Note: the PDK is modified. The flow below ran on IHP SG13G2 with a modified .lib file, in which the cells' delays, pin capacitances and power were randomly rescaled. The results are therefore not those of the original IHP SG13G2. The other PDK files (.lef, .gds, wire RC) are unchanged.

==> config.mk <==
export PLATFORM = ihp-sg13g2
export DESIGN_NAME = cpu_run_ctrl
export DESIGN_NICKNAME = d
export VERILOG_FILES = /design/src/rtl/cpu_run_ctrl.sv
export SDC_FILE = /design/constraint.sdc
export NUM_CORES = 1
export LEC_CHECK = 0
export ABC_CLOCK_PERIOD_IN_PS = 1850
export BUFFER_PORTS_ARGS = -buffer_cell sg13g2_buf_2
export CAP_MARGIN = 20
export CORE_AREA = 20 20 83 86
export CTS_CLUSTER_DIAMETER = 200
export DETAILED_ROUTE_END_ITERATION = 7
export DIE_AREA = 0 0 103 106
export LIB_FILES = /design/modified/sg13g2_stdcell_typ_1p20V_25C.lib
export PLACE_DENSITY = 0.8
export SETUP_SLACK_MARGIN = 0.02
export SYNTH_ARGS = -nofsm -noshare
export SYNTH_HDL_FRONTEND = slang
export SYNTH_SLANG_ARGS = --single-unit
==> constraint.sdc <==
create_clock -name clk -period 1.85 [get_ports clk]
set_clock_uncertainty 0.05 [all_clocks]
set_input_delay 0.37 -clock clk [delete_from_list [all_inputs] [get_ports clk]]
set_output_delay 0.37 -clock clk [all_outputs]
set_load 0.05 [all_outputs]
==> src/rtl/cpu_run_ctrl.sv <==
// cpu_run_ctrl: debounced run/halt/single-step control gating the CPU clock-enable, with address breakpoint.
module cpu_run_ctrl #(
  parameter int ADDR_W   = 4,
  parameter int DEBOUNCE = 4
) (
  input  logic              clk,
  input  logic              n_rst,
  input  logic              run_btn,
  input  logic              step_btn,
  input  logic              halt_btn,
  input  logic              bp_en,
  input  logic [ADDR_W-1:0] bp_addr,
  input  logic [ADDR_W-1:0] pc,
  output logic              cpu_en,
  output logic              halted,
  output logic [7:0]        instr_cnt
);
  localparam int CW = $clog2(DEBOUNCE);
  typedef enum logic [1:0] {S_HALT, S_RUN, S_STEP} state_t;
  state_t     r_state;
  logic       r_armed;
  logic [2:0] w_raw;
  logic [2:0] w_pulse;
  logic       w_bp_hit;
  logic       w_stop;
  assign w_raw = {halt_btn, step_btn, run_btn};
  for (genvar g = 0; g < 3; g++) begin : g_db
    logic [CW-1:0] r_cnt;
    logic          r_db;
    logic          r_db_q;
    always_ff @(posedge clk) begin
      if (n_rst) begin
        r_cnt  <= '0;
        r_db   <= 1'b0;
        r_db_q <= 1'b0;
      end else begin
        r_db_q <= r_db;
        if (w_raw[g] == r_db) begin
          r_cnt <= '0;
        end else if (r_cnt == CW'(DEBOUNCE - 1)) begin
          r_db  <= w_raw[g];
          r_cnt <= '0;
        end else begin
          r_cnt <= r_cnt + 1'b1;
        end
      end
    end
    assign w_pulse[g] = r_db & ~r_db_q;
  end
  // armed blocks an immediate re-hit when resuming from the breakpoint address
  assign w_bp_hit = bp_en & r_armed & (pc == bp_addr);
  assign w_stop   = w_pulse[2] | w_bp_hit;
  assign cpu_en   = ~n_rst & ((r_state == S_STEP) | ((r_state == S_RUN) & ~w_stop));
  always_ff @(posedge clk) begin
    if (n_rst) begin
      r_state   <= S_HALT;
      halted    <= 1'b1;
      instr_cnt <= 8'd0;
      r_armed   <= 1'b0;
    end else begin
      instr_cnt <= instr_cnt + {7'd0, cpu_en};
      case (r_state)
        S_HALT: begin
          if (w_pulse[1]) begin
            r_state <= S_STEP;
            halted  <= 1'b0;
          end else if (w_pulse[0]) begin
            r_state <= S_RUN;
            halted  <= 1'b0;
            r_armed <= 1'b0;
          end
        end
        S_STEP: begin
          r_state <= S_HALT;
          halted  <= 1'b1;
        end
        S_RUN: begin
          if (w_stop) begin
            r_state <= S_HALT;
            halted  <= 1'b1;
          end else begin
            r_armed <= 1'b1;
          end
        end
        default: begin
          r_state <= S_HALT;
          halted  <= 1'b1;
        end
      endcase
    end
  end
endmodule

==> ihp-sg13g2_excerpts/config.mk <==
# Excerpt of ihp-sg13g2/config.mk
# The design's config.mk overrides what is set with ?=.
export DONT_USE_CELLS += \
sg13g2_lgcp_1 \
sg13g2_sighold \
sg13g2_slgcp_1 \
sg13g2_dfrbp_2
export CORE_MARGIN ?= 17.5
export PLACE_DENSITY ?= 0.65
export MIN_ROUTING_LAYER    ?= Metal2
export MAX_ROUTING_LAYER    ?= Metal5
==> ihp-sg13g2_excerpts/tech.lef <==
# Excerpt of ihp-sg13g2/lef/sg13g2_tech.lef
LAYER Metal2
  TYPE ROUTING ;
  DIRECTION VERTICAL ;
  PITCH 0.48 ;
  WIDTH 0.20 ;
END Metal2
LAYER Metal3
  TYPE ROUTING ;
  DIRECTION HORIZONTAL ;
  PITCH 0.42 ;
  WIDTH 0.20 ;
END Metal3
LAYER Metal4
  TYPE ROUTING ;
  DIRECTION VERTICAL ;
  PITCH 0.48 ;
  WIDTH 0.20 ;
END Metal4
LAYER Metal5
  TYPE ROUTING ;
  DIRECTION HORIZONTAL ;
  PITCH 0.42 ;
  WIDTH 0.20 ;
END Metal5
# Excerpt of ihp-sg13g2/lef/sg13g2_stdcell.lef
SITE CoreSite
  CLASS CORE ;
  SIZE 0.48 BY 3.78 ;
END CoreSite
==> ihp-sg13g2_excerpts/setRC.tcl <==
# Excerpt of ihp-sg13g2/setRC.tcl
# kohm/um and pF/um, for estimates until the routed wires are extracted.
set_layer_rc -layer Metal2 -resistance 2.53519E-03 -capacitance 1.69121E-04
set_layer_rc -layer Metal3 -resistance 1.54329E-03 -capacitance 1.82832E-04
set_layer_rc -layer Metal4 -resistance 6.31424E-04 -capacitance 1.66454E-04
set_layer_rc -layer Metal5 -resistance 6.84051E-04 -capacitance 8.57431E-05
set_wire_rc -signal -resistance 2.07259E-03 -capacitance 1.73072E-04
set_wire_rc -clock -resistance 2.48603E-03 -capacitance 1.44812E-04
==> ihp-sg13g2_excerpts/modified/cells.lib <==
/* Modified .lib (not the original IHP SG13G2 values) */
/* An excerpt, not the whole library; the values are the modified ones that the flow read. Cells:
   for some kinds of gate, the type with the most total area after synthesis (run 1). Some cells of
   the worst setup path after synthesis (run 1) are included. Delay tables are given for some arcs
   of that path, cut to the rows and columns near its slews and loads. Where several tables fit an
   arc's edges, the slowest sets its delay; tables that set no delay on this path are left out. The
   other tables are samples, cut to their first index points. Other cells, attributes and tables are
   omitted. */
/* /design/modified/sg13g2_stdcell_typ_1p20V_25C.lib (modified) */
library (sg13g2_stdcell_typ_1p20V_25C) {
  delay_model : table_lookup;
  capacitive_load_unit (1,pf);
  leakage_power_unit : "1pW";
  time_unit : "1ns";
  voltage_unit : "1V";
  input_threshold_pct_fall : 50;
  input_threshold_pct_rise : 50;
  nom_voltage : 1.2;
  output_threshold_pct_fall : 50;
  output_threshold_pct_rise : 50;
  slew_lower_threshold_pct_fall : 20;
  slew_lower_threshold_pct_rise : 20;
  slew_upper_threshold_pct_fall : 80;
  slew_upper_threshold_pct_rise : 80;
  power_lut_template (POWER_7x7ds1) {
    variable_1 : input_transition_time;
    variable_2 : total_output_net_capacitance;
  }
  lu_table_template (TIMING_DELAY_7x7ds1) {
    variable_1 : input_net_transition;
    variable_2 : total_output_net_capacitance;
  }
  power_lut_template (passive_POWER_7x1ds1) {
    variable_1 : input_transition_time;
  }
  cell (sg13g2_a21o_1) {
    area : 12.7008;
    cell_leakage_power : 302.345;
    pin (X) {
      direction : "output";
      function : "((A1*A2)+B1)";
      max_capacitance : 0.3;
      internal_power () {
        related_pin : "B1";
        rise_power (POWER_7x7ds1) {
          index_1 ("0.0186, 0.0966");
          index_2 ("0.001, 0.0234, 0.039");
          values ( \
            "0.00472872, 0.00504358, 0.00504466", \
            "0.00445935, 0.00472656, 0.00482802" \
          );
        }
      }
    }
    pin (A1) {
      direction : "input";
      capacitance : 0.0026904;
      rise_capacitance : 0.00268288;
      fall_capacitance : 0.00269794;
    }
    pin (A2) {
      direction : "input";
      capacitance : 0.00277927;
      rise_capacitance : 0.00282288;
      fall_capacitance : 0.00273565;
    }
    pin (B1) {
      direction : "input";
      capacitance : 0.00260531;
      rise_capacitance : 0.002669;
      fall_capacitance : 0.00254164;
    }
  }
  cell (sg13g2_a221oi_1) {
    area : 14.5152;
    pin (Y) {
      direction : "output";
      function : "!((A1*A2)+(B1*B2)+C1)";
      max_capacitance : 0.3;
      timing () {
        related_pin : "B1";
        timing_sense : negative_unate;
        timing_type : combinational;
        when : "(A1 * !A2 * B2 * !C1)";
        cell_rise (TIMING_DELAY_7x7ds1) {
          index_1 ("0.0186, 0.0966");
          index_2 ("0.001, 0.0234, 0.039");
          values ( \
            "0.0677593, 0.210325, 0.307989", \
            "0.0866945, 0.231425, 0.329512" \
          );
        }
      }
    }
    pin (A1) {
      direction : "input";
      capacitance : 0.00293688;
      rise_capacitance : 0.00291184;
      fall_capacitance : 0.00296193;
    }
    pin (A2) {
      direction : "input";
      capacitance : 0.00297245;
      rise_capacitance : 0.00302025;
      fall_capacitance : 0.00292465;
    }
    pin (B1) {
      direction : "input";
      capacitance : 0.00289528;
      rise_capacitance : 0.00288705;
      fall_capacitance : 0.00290352;
    }
    pin (B2) {
      direction : "input";
      capacitance : 0.00299038;
      rise_capacitance : 0.0030544;
      fall_capacitance : 0.00292638;
    }
    pin (C1) {
      direction : "input";
      capacitance : 0.00282734;
      rise_capacitance : 0.00290404;
      fall_capacitance : 0.00275065;
    }
  }
  cell (sg13g2_and2_1) {
    area : 9.072;
    cell_leakage_power : 301.366;
    pin (X) {
      direction : "output";
      function : "(A*B)";
      max_capacitance : 0.3;
    }
    pin (A) {
      direction : "input";
      capacitance : 0.00310192;
      rise_capacitance : 0.00310413;
      fall_capacitance : 0.0030997;
    }
    pin (B) {
      direction : "input";
      capacitance : 0.00309407;
      rise_capacitance : 0.00315919;
      fall_capacitance : 0.00302894;
    }
  }
  cell (sg13g2_and4_1) {
    area : 14.5152;
    pin (X) {
      direction : "output";
      function : "(A*B*C*D)";
      max_capacitance : 0.3;
      timing () {
        related_pin : "D";
        timing_sense : positive_unate;
        timing_type : combinational;
        cell_fall (TIMING_DELAY_7x7ds1) {
          index_1 ("0.0186, 0.0966");
          index_2 ("0.001, 0.0234, 0.039");
          values ( \
            "0.0747578, 0.133917, 0.169187", \
            "0.114274, 0.17392, 0.20921" \
          );
        }
      }
    }
    pin (A) {
      direction : "input";
      capacitance : 0.00289112;
      rise_capacitance : 0.00287481;
      fall_capacitance : 0.00290743;
    }
    pin (B) {
      direction : "input";
      capacitance : 0.00304486;
      rise_capacitance : 0.00308692;
      fall_capacitance : 0.0030028;
    }
    pin (C) {
      direction : "input";
      capacitance : 0.00303925;
      rise_capacitance : 0.00309266;
      fall_capacitance : 0.00298584;
    }
    pin (D) {
      direction : "input";
      capacitance : 0.00304896;
      rise_capacitance : 0.00311389;
      fall_capacitance : 0.00298402;
    }
  }
  cell (sg13g2_buf_1) {
    area : 7.2576;
    cell_leakage_power : 159.96;
    pin (X) {
      direction : "output";
      function : "A";
      max_capacitance : 0.3;
    }
    pin (A) {
      direction : "input";
      capacitance : 0.00221812;
      rise_capacitance : 0.00224688;
      fall_capacitance : 0.00218937;
    }
  }
  cell (sg13g2_buf_2) {
    area : 9.072;
    pin (X) {
      direction : "output";
      function : "A";
      max_capacitance : 0.6;
      timing () {
        related_pin : "A";
        timing_sense : positive_unate;
        timing_type : combinational;
        cell_rise (TIMING_DELAY_7x7ds1) {
          index_1 ("0.0966, 0.174, 0.3294, 0.6408");
          index_2 ("0.001, 0.0468");
          values ( \
            "0.0813523, 0.143309", \
            "0.102428, 0.165673", \
            "0.132929, 0.199854", \
            "0.174815, 0.250342" \
          );
        }
      }
    }
    pin (A) {
      direction : "input";
      capacitance : 0.00256687;
      rise_capacitance : 0.00260974;
      fall_capacitance : 0.00252401;
    }
  }
  cell (sg13g2_dfrbpq_1) {
    area : 48.9888;
    cell_leakage_power : 1189.5;
    pin (Q) {
      direction : "output";
      function : "IQ";
      max_capacitance : 0.3;
      timing () {
        related_pin : "CLK";
        timing_sense : non_unate;
        timing_type : rising_edge;
        cell_rise (TIMING_DELAY_7x7ds1) {
          index_1 ("0.0186, 0.0966, 0.174");
          index_2 ("0.001, 0.0234");
          values ( \
            "0.176633, 0.250358", \
            "0.219088, 0.293463", \
            "0.248094, 0.322332" \
          );
        }
      }
    }
    pin (CLK) {
      direction : "input";
      capacitance : 0.00271429;
      rise_capacitance : 0.00290996;
      fall_capacitance : 0.002486;
      internal_power () {
        rise_power (passive_POWER_7x1ds1) {
          index_1 ("0.0186, 0.0966");
          values ( \
            "0.0118201, 0.0114067" \
          );
        }
      }
    }
    pin (D) {
      direction : "input";
      capacitance : 0.00139123;
      rise_capacitance : 0.00138134;
      fall_capacitance : 0.00140113;
    }
    pin (RESET_B) {
      direction : "input";
      capacitance : 0.00498493;
      rise_capacitance : 0.00499466;
      fall_capacitance : 0.00497681;
    }
    ff (IQ,IQN) {
      clear : "RESET_B'";
      clocked_on : "CLK";
      next_state : "D";
    }
  }
  cell (sg13g2_inv_1) {
    area : 5.4432;
    cell_leakage_power : 159.398;
    pin (Y) {
      direction : "output";
      function : "!(A)";
      max_capacitance : 0.3;
      timing () {
        related_pin : "A";
        timing_sense : negative_unate;
        timing_type : combinational;
        cell_rise (TIMING_DELAY_7x7ds1) {
          index_1 ("0.0186, 0.0966");
          index_2 ("0.001, 0.0234");
          values ( \
            "0.0180969, 0.0747093", \
            "0.0350534, 0.112094" \
          );
        }
      }
    }
    pin (A) {
      direction : "input";
      capacitance : 0.00369901;
      rise_capacitance : 0.00376577;
      fall_capacitance : 0.00363227;
    }
  }
  cell (sg13g2_mux2_1) {
    area : 18.144;
    cell_leakage_power : 421.24;
    pin (X) {
      direction : "output";
      function : "(!S*A0)+(S*A1)";
      max_capacitance : 0.3;
      timing () {
        related_pin : "A0";
        timing_sense : positive_unate;
        timing_type : combinational;
        cell_rise (TIMING_DELAY_7x7ds1) {
          index_1 ("0.0186, 0.0966");
          index_2 ("0.001, 0.0234, 0.039");
          values ( \
            "0.0575442, 0.108982, 0.141314", \
            "0.0834113, 0.135091, 0.167494" \
          );
        }
      }
    }
    pin (A0) {
      direction : "input";
      capacitance : 0.00367033;
      rise_capacitance : 0.00372637;
      fall_capacitance : 0.00361427;
    }
    pin (A1) {
      direction : "input";
      capacitance : 0.00380769;
      rise_capacitance : 0.00386351;
      fall_capacitance : 0.00375186;
    }
    pin (S) {
      direction : "input";
      capacitance : 0.00666641;
      rise_capacitance : 0.0067275;
      fall_capacitance : 0.00660532;
    }
  }
  cell (sg13g2_nand3_1) {
    area : 9.072;
    cell_leakage_power : 213.603;
    pin (Y) {
      direction : "output";
      function : "!(A*B*C)";
      max_capacitance : 0.3;
      timing () {
        related_pin : "A";
        timing_sense : negative_unate;
        timing_type : combinational;
        cell_rise (TIMING_DELAY_7x7ds1) {
          index_1 ("0.0186, 0.0966");
          index_2 ("0.001, 0.0234, 0.039");
          values ( \
            "0.0245939, 0.0858117, 0.127321", \
            "0.0473224, 0.127073, 0.169917" \
          );
        }
      }
    }
    pin (A) {
      direction : "input";
      capacitance : 0.00287977;
      rise_capacitance : 0.00291574;
      fall_capacitance : 0.0028438;
    }
    pin (B) {
      direction : "input";
      capacitance : 0.00300949;
      rise_capacitance : 0.00311491;
      fall_capacitance : 0.00290407;
    }
    pin (C) {
      direction : "input";
      capacitance : 0.00297917;
      rise_capacitance : 0.00310025;
      fall_capacitance : 0.00285809;
    }
  }
  cell (sg13g2_nor2b_1) {
    area : 9.072;
    pin (Y) {
      direction : "output";
      function : "!(A+!B_N)";
      max_capacitance : 0.3;
      timing () {
        related_pin : "B_N";
        timing_sense : positive_unate;
        timing_type : combinational;
        cell_rise (TIMING_DELAY_7x7ds1) {
          index_1 ("0.0186, 0.0966");
          index_2 ("0.039, 0.0648, 0.108");
          values ( \
            "0.290064, 0.436948, 0.683036", \
            "0.323785, 0.470818, 0.716878" \
          );
        }
      }
    }
    pin (A) {
      direction : "input";
      capacitance : 0.00412211;
      rise_capacitance : 0.00422631;
      fall_capacitance : 0.00401791;
    }
    pin (B_N) {
      direction : "input";
      capacitance : 0.00319496;
      rise_capacitance : 0.00323754;
      fall_capacitance : 0.00315239;
    }
  }
  cell (sg13g2_nor3_1) {
    area : 9.072;
    cell_leakage_power : 221.546;
    pin (Y) {
      direction : "output";
      function : "!(A+B+C)";
      max_capacitance : 0.3;
    }
    pin (A) {
      direction : "input";
      capacitance : 0.00424548;
      rise_capacitance : 0.00418788;
      fall_capacitance : 0.00430307;
    }
    pin (B) {
      direction : "input";
      capacitance : 0.00426139;
      rise_capacitance : 0.00424784;
      fall_capacitance : 0.00427495;
    }
    pin (C) {
      direction : "input";
      capacitance : 0.00408725;
      rise_capacitance : 0.00419641;
      fall_capacitance : 0.00397809;
    }
  }
  cell (sg13g2_o21ai_1) {
    area : 9.072;
    cell_leakage_power : 176.03;
    pin (Y) {
      direction : "output";
      function : "!((A1+A2)*B1)";
      max_capacitance : 0.3;
      timing () {
        related_pin : "A1";
        timing_sense : negative_unate;
        timing_type : combinational;
        cell_rise (TIMING_DELAY_7x7ds1) {
          index_1 ("0.0186, 0.0966, 0.174");
          index_2 ("0.001, 0.0234, 0.039");
          values ( \
            "0.0715204, 0.239281, 0.354153", \
            "0.102023, 0.273954, 0.389129", \
            "0.121856, 0.303629, 0.419225" \
          );
        }
      }
    }
    pin (A1) {
      direction : "input";
      capacitance : 0.00354013;
      rise_capacitance : 0.00363739;
      fall_capacitance : 0.00344287;
    }
    pin (A2) {
      direction : "input";
      capacitance : 0.00350763;
      rise_capacitance : 0.00370392;
      fall_capacitance : 0.00331134;
    }
    pin (B1) {
      direction : "input";
      capacitance : 0.00337011;
      rise_capacitance : 0.0034646;
      fall_capacitance : 0.00327562;
    }
  }
  cell (sg13g2_tiehi) {
    area : 7.2576;
    cell_leakage_power : 84.1958;
    pin (L_HI) {
      direction : "output";
      function : "1";
    }
  }
  cell (sg13g2_xnor2_1) {
    area : 14.5152;
    cell_leakage_power : 512.237;
    pin (Y) {
      direction : "output";
      function : "!(A^B)";
      max_capacitance : 0.3;
      timing () {
        related_pin : "B";
        timing_sense : positive_unate;
        timing_type : combinational;
        when : "A";
        cell_fall (TIMING_DELAY_7x7ds1) {
          index_1 ("0.0186, 0.0966");
          index_2 ("0.001, 0.0234");
          values ( \
            "0.0877667, 0.199092", \
            "0.126829, 0.241098" \
          );
        }
      }
      internal_power () {
        related_pin : "B";
        rise_power (POWER_7x7ds1) {
          index_1 ("0.0186, 0.0966, 0.174");
          index_2 ("0.001, 0.0234");
          values ( \
            "0.0058069, 0.00578277", \
            "0.00556075, 0.00567584", \
            "0.00556483, 0.00568601" \
          );
        }
      }
    }
    pin (A) {
      direction : "input";
      capacitance : 0.0059591;
      rise_capacitance : 0.00599428;
      fall_capacitance : 0.00592392;
    }
    pin (B) {
      direction : "input";
      capacitance : 0.00539361;
      rise_capacitance : 0.00541619;
      fall_capacitance : 0.00537103;
    }
  }
}
Results with the modified .lib:
=== Yosys cells after proc, flatten, opt, wreduce, memory -nomap -nowiden ===
Cells that the tools add are included.

* $add $sub $neg: 4
* Eq/ne operators: 14
* Muxes and demuxes: 11
* Bitwise gates (word level): 17
* Reductions and logical operators: 10

{| class="wikitable"
|+ Operator list
! cell !! number
|-
| 3-bit OR reduction || 3
|-
| 8-bit by 1-bit adder with 8-bit output || 1
|-
| 2-bit == test (second input constant) || 4
|-
| 2-bit inequality test (second input constant) || 4
|-
| 1-bit NOT || 8
|-
| 2-bit AND reduction || 4
|-
| 1-bit AND || 7
|-
| 2-bit by 1-bit adder with 2-bit output (second input constant) || 3
|-
| 2-bit two-way mux || 3
|-
| 1-bit two-way mux || 5
|-
| 4-bit == test || 1
|-
| 1-bit one-hot mux with 2 select lines || 2
|-
| 2-bit one-hot mux with 2 select lines || 1
|-
| 4-bit AND reduction || 1
|-
| 1-bit == test || 3
|-
| 3-bit inequality test (second input constant) || 1
|-
| 2-bit by 1-bit == test with 1-bit output (second input constant) || 1
|-
| 2-bit zero test || 1
|-
| 1-bit bitwise OR || 2
|-
| 2-bit nonzero test || 1
|}

* Bits in registers: 24
* Input bits: 14
* Output and inout port bits: 10
* Logic and storage cells: 69

=== Longest topological paths before layout ===
Gate-level depths: netlist (run 1).

* Depth in word-level cells: 8
* Depth in mapped cells: 6
* Mapped depth without buffers: 5

=== Worst setup path after synthesis (run 1) ===
Ideal clock, no wire load.

* Path kind: input -> output
* Start point: in bp_addr[2]
* End point: out cpu_en
* Data arrival time: 1.259 ns
* Required time: 1.430 ns
* Setup slack: 0.171 ns
* Stages on the path: 5
* Path buffers: 1
* Path through: xnor2_1 -> and4_1 -> a221oi_1 -> buf_2 -> nor2b_1

* Cells in the longest elaborated chain, start to end: 7

{| class="wikitable"
|+ RTL lines
! element !! line !! text
|-
| start, declared || 12 || <nowiki>input logic [ADDR_W-1:0] bp_addr,</nowiki>
|-
| 4-bit == test || 51 || <nowiki>assign w_bp_hit = bp_en & r_armed & (pc == bp_addr);</nowiki>
|-
| 1-bit AND || 51 ||
|-
| 1-bit bitwise OR || 52 || <nowiki>assign w_stop = w_pulse[2] | w_bp_hit;</nowiki>
|-
| 1-bit NOT || 53 || <nowiki>assign cpu_en = ~n_rst & ((r_state == S_STEP) | ((r_state == S_RUN) & ~w_stop));</nowiki>
|-
| 1-bit AND || 53 ||
|-
| 1-bit bitwise OR || 53 ||
|-
| 1-bit AND || 53 ||
|-
| end, declared || 14 || <nowiki>output logic cpu_en,</nowiki>
|}

Every way passes these cells.

=== Final worst setup path (run 1) ===
* Start point: in pc[2]
* End point: out cpu_en

* Cells in the longest elaborated chain, start to end: 7

{| class="wikitable"
|+ RTL lines
! element !! line !! text
|-
| start, declared || 13 || <nowiki>input logic [ADDR_W-1:0] pc,</nowiki>
|-
| 4-bit == test || 51 ||
|-
| 1-bit AND || 51 ||
|-
| 1-bit bitwise OR || 52 ||
|-
| 1-bit NOT || 53 ||
|-
| 1-bit AND || 53 ||
|-
| 1-bit bitwise OR || 53 ||
|-
| 1-bit AND || 53 ||
|}

Every way passes these cells.

=== Use of the excerpt's cells after synthesis (run 1) ===
{| class="wikitable"
|+ Cells by type
! library cell !! number !! total area (µm²)
|-
| dfrbpq_1 || 24 || 1175.7
|-
| xnor2_1 || 7 || 101.6
|-
| a21o_1 || 7 || 88.9
|-
| nand3_1 || 9 || 81.6
|-
| nor3_1 || 9 || 81.6
|-
| nor2b_1 || 5 || 45.4
|-
| inv_1 || 7 || 38.1
|-
| mux2_1 || 2 || 36.3
|-
| a221oi_1 || 2 || 29.0
|-
| and2_1 || 3 || 27.2
|-
| o21ai_1 || 3 || 27.2
|-
| buf_1 || 3 || 21.8
|-
| and4_1 || 1 || 14.5
|-
| buf_2 || 1 || 9.1
|-
| tiehi || 1 || 7.3
|-
| other types (8) || 36 || 319.3
|-
| total || 120 || 2104.7
|}

=== Cell delays on the worst setup path before layout (run 1) ===
Ideal clock, no wire load.

* Path kind: input -> output
* Input arrival: 0.3700 ns

{| class="wikitable"
|+ Arcs
! library cell !! pins !! transitions !! input transition (ns) !! load (pF) !! cell delay (ns) !! output arrival (ns)
|-
| xnor2_1 || B -> Y || fall -> fall || 0.0000 || 0.0060 || 0.1031 || 0.4731
|-
| and4_1 || D -> X || fall -> fall || 0.0687 || 0.0029 || 0.1052 || 0.5783
|-
| a221oi_1 || B1 -> Y || fall -> rise || 0.0246 || 0.0158 || 0.1634 || 0.7417
|-
| buf_2 || A -> X || rise -> rise || 0.1871 || 0.0295 || 0.1446 || 0.8863
|-
| nor2b_1 || B_N -> Y || rise -> rise || 0.0650 || 0.0500 || 0.3728 || 1.2591
|}

* Data arrival time: 1.2591 ns
* Required time: 1.4300 ns
* Setup slack: 0.1709 ns

Results with the modified .lib:
==> run summary, run 1 <==
Final Hold Viols -> 0
count of cell types in the netlist -> 23
die area -> 10900 um2
Reg-to-Reg End -> instr_cnt[6]$_SDFF_PP0_
pwr dens -> 374 nW/um2
cts hold-fix bufs -> 0
Core Rows -> 16
Vert. Die Dim -> 106 um
H-Tree Depth -> 2
count of final setup violators -> 0
Worst path depth -> 6
Max VDD drop -> 2880 uV
Max Buffers Root-to-Sink -> 2
Internal -> 0.819 mW
Starting Density -> 55.8%
DP HPWL -> 2.76 mm
TritonCTS Buffers -> 5
Tap Cells -> 0
worst path buffer plus inverter count -> 2
fmax -> 0.675 GHz
startpoint types -> primary input
worst reg-to-reg setup slack -> 0.66 ns
Lkg Pwr -> 142 nW
switching pwr -> 0.129 mW
post-CTS sizing -> 0
placer's final routability congestion estimate -> 0.566
Max stage delay on crit path -> 0.14 ns
global route overflow -> 0
Vias/cell -> 5.20
# clock sinks -> 24
WS Path Type -> primary input to output pin
Comb pwr share -> 4.4%
Slew Limit Fails -> 0
area grow syn2layout -> 20.3%
layout cell share with drive strength beyond 1 -> 16.3%
antenna violations before repair -> 0
synthesized area -> 2100 um2
via count -> 894
pins over their fanout limit -> 0
Ys Warns -> 1
Power Total -> 0.948 mW
Slew HR -> 92.1%
Final TNS setup -> 0 ns
CTS tree -> built
CTS root buffer -> buf_2
Final ANT Viol Nets -> 0
Switching Share -> 13.6%
Worst Path Arrival -> 1.06 ns
port bufs -> 23
commonest cells after routing, fill and taps aside -> buf_2 (28), dfrbpq_1 (24), tiehi (24), nor2_1 (10)
crit path to -> cpu_en
Tcrit/Tclk final -> 80.1%
Post-Route WL -> 3.38 mm
max cap viols -> 0
most common library cell in the layout ignoring fill and taps -> buf_2
RSZ-0062 raised after global routing -> false
DRC viols -> 0
part of the Yosys area used for sequential elements -> 55.9%
most frequent cell on the critical path -> buf_2
Detailed Route Iter0 Violations -> 41
Initial DRT Pass Iterations -> 4
All-Layer GR Usage -> 4.79%
Core Area -> 3770 um2
vias in the first global route -> 912
Avg WL per Cell -> 19.7 um
first-pass GRT wire length -> 5.55 mm
worst endpoint required time -> 1.43 ns
crit path max fanout -> 2
Worst-Margin Slew -> 0.198 ns
delay-heaviest family, CP -> simple AND/OR/NAND/NOR gates
# Post-CTS Setup Buffers -> 0
Seq pwr share -> 80.1%
antenna fix cells -> 0
Clk pwr share -> 15.5%
cell count after synthesis -> 120
Clk Latency, worst-skew pair -> 0.16 ns
Die X -> 103 um
Avg Inst Size Synth -> 17.5 um2
Reg clk slew, reported paths -> 0.06 ns
Seq cells post-synth -> 24
critical-path cell list -> buf_2 -> xnor2_1 -> and4_1 -> a221oi_1 -> nor2b_1 -> buf_2
Slowest cell on crit path -> buf_2
critical path endpoint category -> output pin
R2R depth -> 7
fin crit period -> 1.48 ns
Nets -> 188
outcome -> completed
largest net degree at the start of global routing -> 9
HP Class -> flip-flop to flip-flop
CP startpoint -> pc[2]
r2r startpoint -> g_db[2].r_db$_SDFFE_PP0P_
IO Pins -> 24
-- metrics by stage --
step	area, um2	utilization [%]	std cells	hold WS [ns]	setup slack [ns]
global placement	2490	65.9	167	0.223	0.376
finish	2530	67.1	172	0.244	0.369
global route	2530	67.1	172	0.266	0.284
detailed placement	2490	65.9	167	0.231	0.370
floorplan	2270	-	143	0.217	0.171
CTS	2530	67.1	172	0.247	0.369
-- worst register-to-register path: stages (launching register included) --
cell and delay [ns]:
dfrbpq_1 0.25, nand2b_1 0.08, nand2b_1 0.06, a221oi_1 0.14, buf_1 0.14, buf_1 0.16
nand3_1 0.12, a21oi_1 0.07
-- how the worst min path moves through the flow --
stage / startpoint / endpoint / slack (ns) / cells past startpoint
final: g_db[1].r_db_q$_SDFF_PP0_ / r_state[1]$_SDFFE_PP0P_ / 0.24 / 1
after floorplan: g_db[1].r_db_q$_SDFF_PP0_ / r_state[1]$_SDFFE_PP0P_ / 0.22 / 1
after detailed placement: g_db[1].r_db_q$_SDFF_PP0_ / r_state[1]$_SDFFE_PP0P_ / 0.23 / 1
after global routing: g_db[1].r_db_q$_SDFF_PP0_ / r_state[1]$_SDFFE_PP0P_ / 0.27 / 1
after CTS: g_db[1].r_db_q$_SDFF_PP0_ / r_state[1]$_SDFFE_PP0P_ / 0.25 / 1
after global placement: g_db[1].r_db_q$_SDFF_PP0_ / r_state[1]$_SDFFE_PP0P_ / 0.22 / 1
-- Yosys cell counts (all sizes together) --
cell | count | share of area (%)
dfrbpq | 24 | 56
nand3b | 1 | 0.60
a21oi | 9 | 3.9
nor4 | 1 | 0.52
xor2 | 3 | 2.1
o21ai | 3 | 1.3
nand2 | 8 | 2.8
tiehi | 1 | 0.34
and2 | 3 | 1.3
and3 | 1 | 0.60
nor2 | 10 | 3.4
inv | 7 | 1.8
mux2 | 2 | 1.7
and4 | 1 | 0.69
nor3 | 9 | 3.9
buf | 4 | 1.5
nand3 | 9 | 3.9
nand2b | 3 | 1.3
a221oi | 2 | 1.4
a21o | 7 | 4.2
nor2b | 5 | 2.2
xnor2 | 7 | 4.8
-- flip-flops by register name (all words and copies together) (netlist names) --
register     cells
instr_cnt        8
g_db.r_db_q      3
g_db.r_cnt       6
r_state          2
r_armed          1
halted           1
g_db.r_db        3
-- power by group through the flow --
stage          combinational (mW)  clock (mW)  sequential (mW)
2_1_floorplan              0.0230           0            0.772
3_3_place_gp               0.0378           0            0.771
3_5_place_dp               0.0403           0            0.771
4_1_cts                    0.0406       0.154            0.759
5_1_grt                    0.0470       0.169            0.758
6_report                   0.0415       0.147            0.759
-- cell families (layout without fill, tap and decap cells) --
family,Yosys count,in the layout,share of synthesized area (%)
simple gates,51,51,21.1
flops,24,24,55.9
compound gates,21,21,10.8
buf+inv,11,40,3.28
xor+xnor,10,10,6.90
mux,2,2,1.72
other cells,1,24,0.345
-- final cells by class --
| type | count | area (um2) |
|---|---|---|
| clock buffers | 5 | 45.4 |
| flip-flops and latches | 24 | 1180 |
| repair buffers | 28 | 245 |
| tie cells | 24 | 174 |
| fillers | 193 | 1240 |
| inverters | 7 | 38.1 |
| multi-input cells | 84 | 853 |
-- per-layer routing --
metal	routed length, um	GRT usage, %	part of all wire (%)	up-vias
Metal4	112	0.460	3.3	2
Metal3	1320	6.42	39	20
Metal1	-	-	-	505
Metal2	1940	13.4	57	367
Metal5	3	0	0.089	-
Note: power is estimated with default switching activity, not from simulation.
==> run 2, diff against run 1 <==
- ABC_AREA: default -> 1
- ABC_CLOCK_PERIOD_IN_PS: 1850 -> 1400
- CORE_AREA: 20 20 83 86 -> default
- CORE_MARGIN: default -> 20
- CORE_UTILIZATION: default -> 54
- DIE_AREA: 0 0 103 106 -> default
- clock period: 1.85 -> 1.4 ns (I/O delays scaled with it)
Results with the modified .lib:
==> run 2 against run 1 <==
  * Setup slack lost 0.22 ns
  * First-iteration DRC count rose by 12%
  * Synthesized area grew 0.34%
  * Design area rose by 2.2%
  * Clock-buffer cell count did not move
  * Combinational power grew 55%
  * Utilization is 6.6 points higher
  * Via count up 4.0%
  * Global-route usage shrank 0.31 points
  * Critical path type is now flip-flop to flip-flop
  * Critical endpoint is now instr_cnt[6]$_SDFF_PP0_
  * Largest power group unchanged
==> run summary, run 2 <==
global route overflow -> 0 (unchanged)
ys flop type -> dfrbpq_1 (unchanged)
layout cell share with drive strength beyond 1 -> 25.0% (was 16.3%)
worst endpoint required time -> 1.38 ns (was 1.43 ns)
area grow syn2layout -> 22.5% (was 20.3%)
WS Path Type -> flip-flop to flip-flop (was primary input to output pin)
startpoint types -> flip-flop (was primary input)
part of the Yosys area used for sequential elements -> 55.7% (was 55.9%)
CTS tree -> built (unchanged)
placer's final routability congestion estimate -> 0.504 (was 0.566)
Synth area leader -> dfrbpq_1 (unchanged)
Worst-Margin Slew -> 0.161 ns (was 0.198 ns)
outcome -> completed (unchanged)
max cap viols -> 0 (unchanged)
via count -> 930 (was 894)
vias in the first global route -> 958 (was 912)
HP Class -> primary input to flip-flop (was flip-flop to flip-flop)
commonest cells after routing, fill and taps aside -> buf_2 (29), inv_1 (26), tiehi (24), dfrbpq_1 (22), nor2_1 (14) (was buf_2 (28), dfrbpq_1 (24), tiehi (24), nor2_1 (10))
port bufs -> 23 (unchanged)
Max VDD drop -> 4220 uV (was 2880 uV)
crit path max fanout -> 4 (was 2)
Initial DRT Pass Iterations -> 4 (unchanged)
pwr dens -> 488 nW/um2 (was 374 nW/um2)
critical path endpoint category -> flip-flop (was output pin)
Vias/cell -> 4.84 (was 5.20)
r2r startpoint -> r_state[0]$_SDFFE_PP0P_ (was g_db[2].r_db$_SDFFE_PP0P_)
antenna fix cells -> 0 (unchanged)
All-Layer GR Usage -> 4.48% (was 4.79%)
Vert. Die Dim -> 103 um (was 106 um)
Tcrit/Tclk final -> 89.6%
fin crit period -> 1.25 ns
Reg clk slew, reported paths -> 0.06 ns (about the same)
Nets -> 208 (was 188)
Power Total -> 1.26 mW (was 0.948 mW)
Metal2 wire length -> 1.77 mm (was 1.94 mm)
DP HPWL -> 2.69 mm (was 2.76 mm)
Detailed Route Iter0 Violations -> 46 (was 41)
Max Buffers Root-to-Sink -> 2 (unchanged)
Avg Inst Size Synth -> 15.3 um2 (was 17.5 um2)
Metal3 routed WL -> 1.38 mm (was 1.32 mm)
post-route insts no fill -> 192 (was 172)
most frequent cells after synthesis -> inv_1 (29), dfrbpq_1 (24), nor2_1 (14), nand2_1 (13), a21oi_1 (11) (was dfrbpq_1 (24), nor2_1 (10), a21oi_1 (9), nand3_1 (9), nor3_1 (9))
min-delay src -> n_rst (was g_db[1].r_db_q$_SDFF_PP0_)
largest net degree at the start of global routing -> 9 (unchanged)
H-Tree Depth -> 2 (unchanged)
Placed Cells -> 186 (was 167)
Core Area -> 3510 um2 (was 3770 um2)
first-pass GRT wire length -> 5.29 mm (was 5.55 mm)
Yosys top cell area share -> 55.7% (was 55.9%)
Final Hold Viols -> 0 (unchanged)
max FFs per register -> 8 (unchanged)
largest cells by area after synthesis -> dfrbpq_1 (56%), inv_1 (7.5%), nor2_1 (4.8%) (was dfrbpq_1 (56%), xnor2_1 (4.8%), a21o_1 (4.2%))
IO Pins -> 24 (unchanged)
antenna violations before repair -> 0 (unchanged)
DRC viols -> 0 (unchanged)
Clk Latency, worst-skew pair -> 0.16 ns (about the same)
CTS root buffer -> buf_2 (unchanged)
most common library cell in the layout ignoring fill and taps -> buf_2 (unchanged)
Avg WL per Cell -> 16.7 um (was 19.7 um)
Seq cells post-synth -> 24 (unchanged)
CP startpoint -> r_state[0]$_SDFFE_PP0P_ (was pc[2])
pins over their fanout limit -> 0 (unchanged)
Ys Warns -> 1 (unchanged)
Core Rows -> 15 (was 16)
Final ANT Viol Nets -> 0 (unchanged)
TritonCTS Buffers -> 5 (unchanged)
Top Registers -> instr_cnt: 8 flops, g_db.r_cnt: 6 flops (unchanged)
count of cell types in the netlist -> 23 (unchanged)
die area -> 10500 um2 (was 10900 um2)
count of final setup violators -> 0 (unchanged)
Die X -> 103 um (about the same)
Slew Limit Fails -> 0 (unchanged)
fmax -> 0.797 GHz
Worst Path Arrival -> 1.23 ns (was 1.06 ns)
Tap Cells -> 0 (unchanged)
count leader, synth -> inv_1 (was dfrbpq_1)
Starting Density -> 60.2% (was 55.8%)
Post-Route WL -> 3.21 mm (was 3.38 mm)
Lkg Pwr -> 123 nW (was 142 nW)
Top reg by flops -> instr_cnt (unchanged)
synthesized area -> 2110 um2 (was 2100 um2)
Metal4 wire len -> 59 um (was 112 um)
RSZ-0062 raised after global routing -> false (unchanged)
Slew HR -> 93.6% (was 92.1%)
cell count after synthesis -> 138 (was 120)
# clock sinks -> 24 (unchanged)
-- run 2: cell count changes in the layout (fill, tap and decap cells not counted), sizes merged, moves of 5 or more --
cell	previous run	this run
nand2	8	14
o21ai	3	8
nor2	10	15
nand3	9	2
inv	7	33
a21o	7	0
-- run 2: through the flow --
stage	worst slack, ns	hold slack, ns	setup TNS, ns	util (%)	instance area, um2
2_1_floorplan	-0.0708	0.262	-0.161	-	2310
3_3_place_gp	0.0280	0.267	0	72.0	2530
3_5_place_dp	-0.0107	0.270	-0.0183	72.0	2530
4_1_cts	0.0823	0.221	0	73.3	2570
5_1_grt	0.0324	0.211	0	73.7	2590
6_report	0.145	0.230	0	73.7	2590
-- run 2: worst max-delay path, cell delays in order (launching register included) --
cell and delay [ns]:
dfrbpq_2 0.24, inv_4 0.03, nor2_2 0.04, o21ai_1 0.07, a21oi_2 0.07, inv_2 0.04
a21oi_2 0.07, nand4_1 0.09, buf_2 0.10, nor2b_2 0.09, nand2_2 0.06, nor2b_2 0.07
nor2_1 0.04, nor2_1 0.06
-- run 2: area by class of cell --
class	count	area (um2)
Sequential cell	24	1180
Tie cell	24	174
Multi-Input combinational cell	78	720
Inverter	33	221
Fill cell	166	924
Timing Repair Buffer	28	247
Clock buffer	5	45.4
-- run 2: metal layers --
metal	global-route usage, %	vias up	part of all wire [%]
Metal1	-	532	-
Metal2	11.2	390	55
Metal3	7.25	8	43
Metal4	0	0	1.8
Metal5	0	-	0
-- run 2: cells by family (layout without fill, tap and decap cells) --
kind of cell	after synthesis	count (layout)	synth area share (%)
simple gates	54	54	22.2
buf+inv	35	66	10.2
flops	24	24	55.7
compound gates	21	21	9.54
xor+xnor	3	3	2.06
other cells	1	24	0.344
-- run 2: report_power, final --
group          switching [mW]  internal, mW  total, mW
combinational          0.0412        0.0231     0.0644
clock                   0.126        0.0659      0.192
sequential            0.00576          1.00       1.01
-- run 2: worst paths after layout --
| path | slack, ns | endpoint | depth (start not counted) |
|---|---|---|---|
| max | 0.15 | instr_cnt[6]$_SDFF_PP0_ | 13 |
| min | 0.23 | g_db[2].r_db_q$_SDFF_PP0_ | 2 |
| min reg2reg | 0.29 | halted$_SDFFE_PP1P_ | 2 |
| max reg2reg | 0.15 | instr_cnt[6]$_SDFF_PP0_ | 13 |
-- run 2: repair_timing --
action,4_1_cts,5_1_grt
hold buffers,0,0
setup buffers,0,1
resized for setup,0,3
endpoints found under the setup margin,0,3
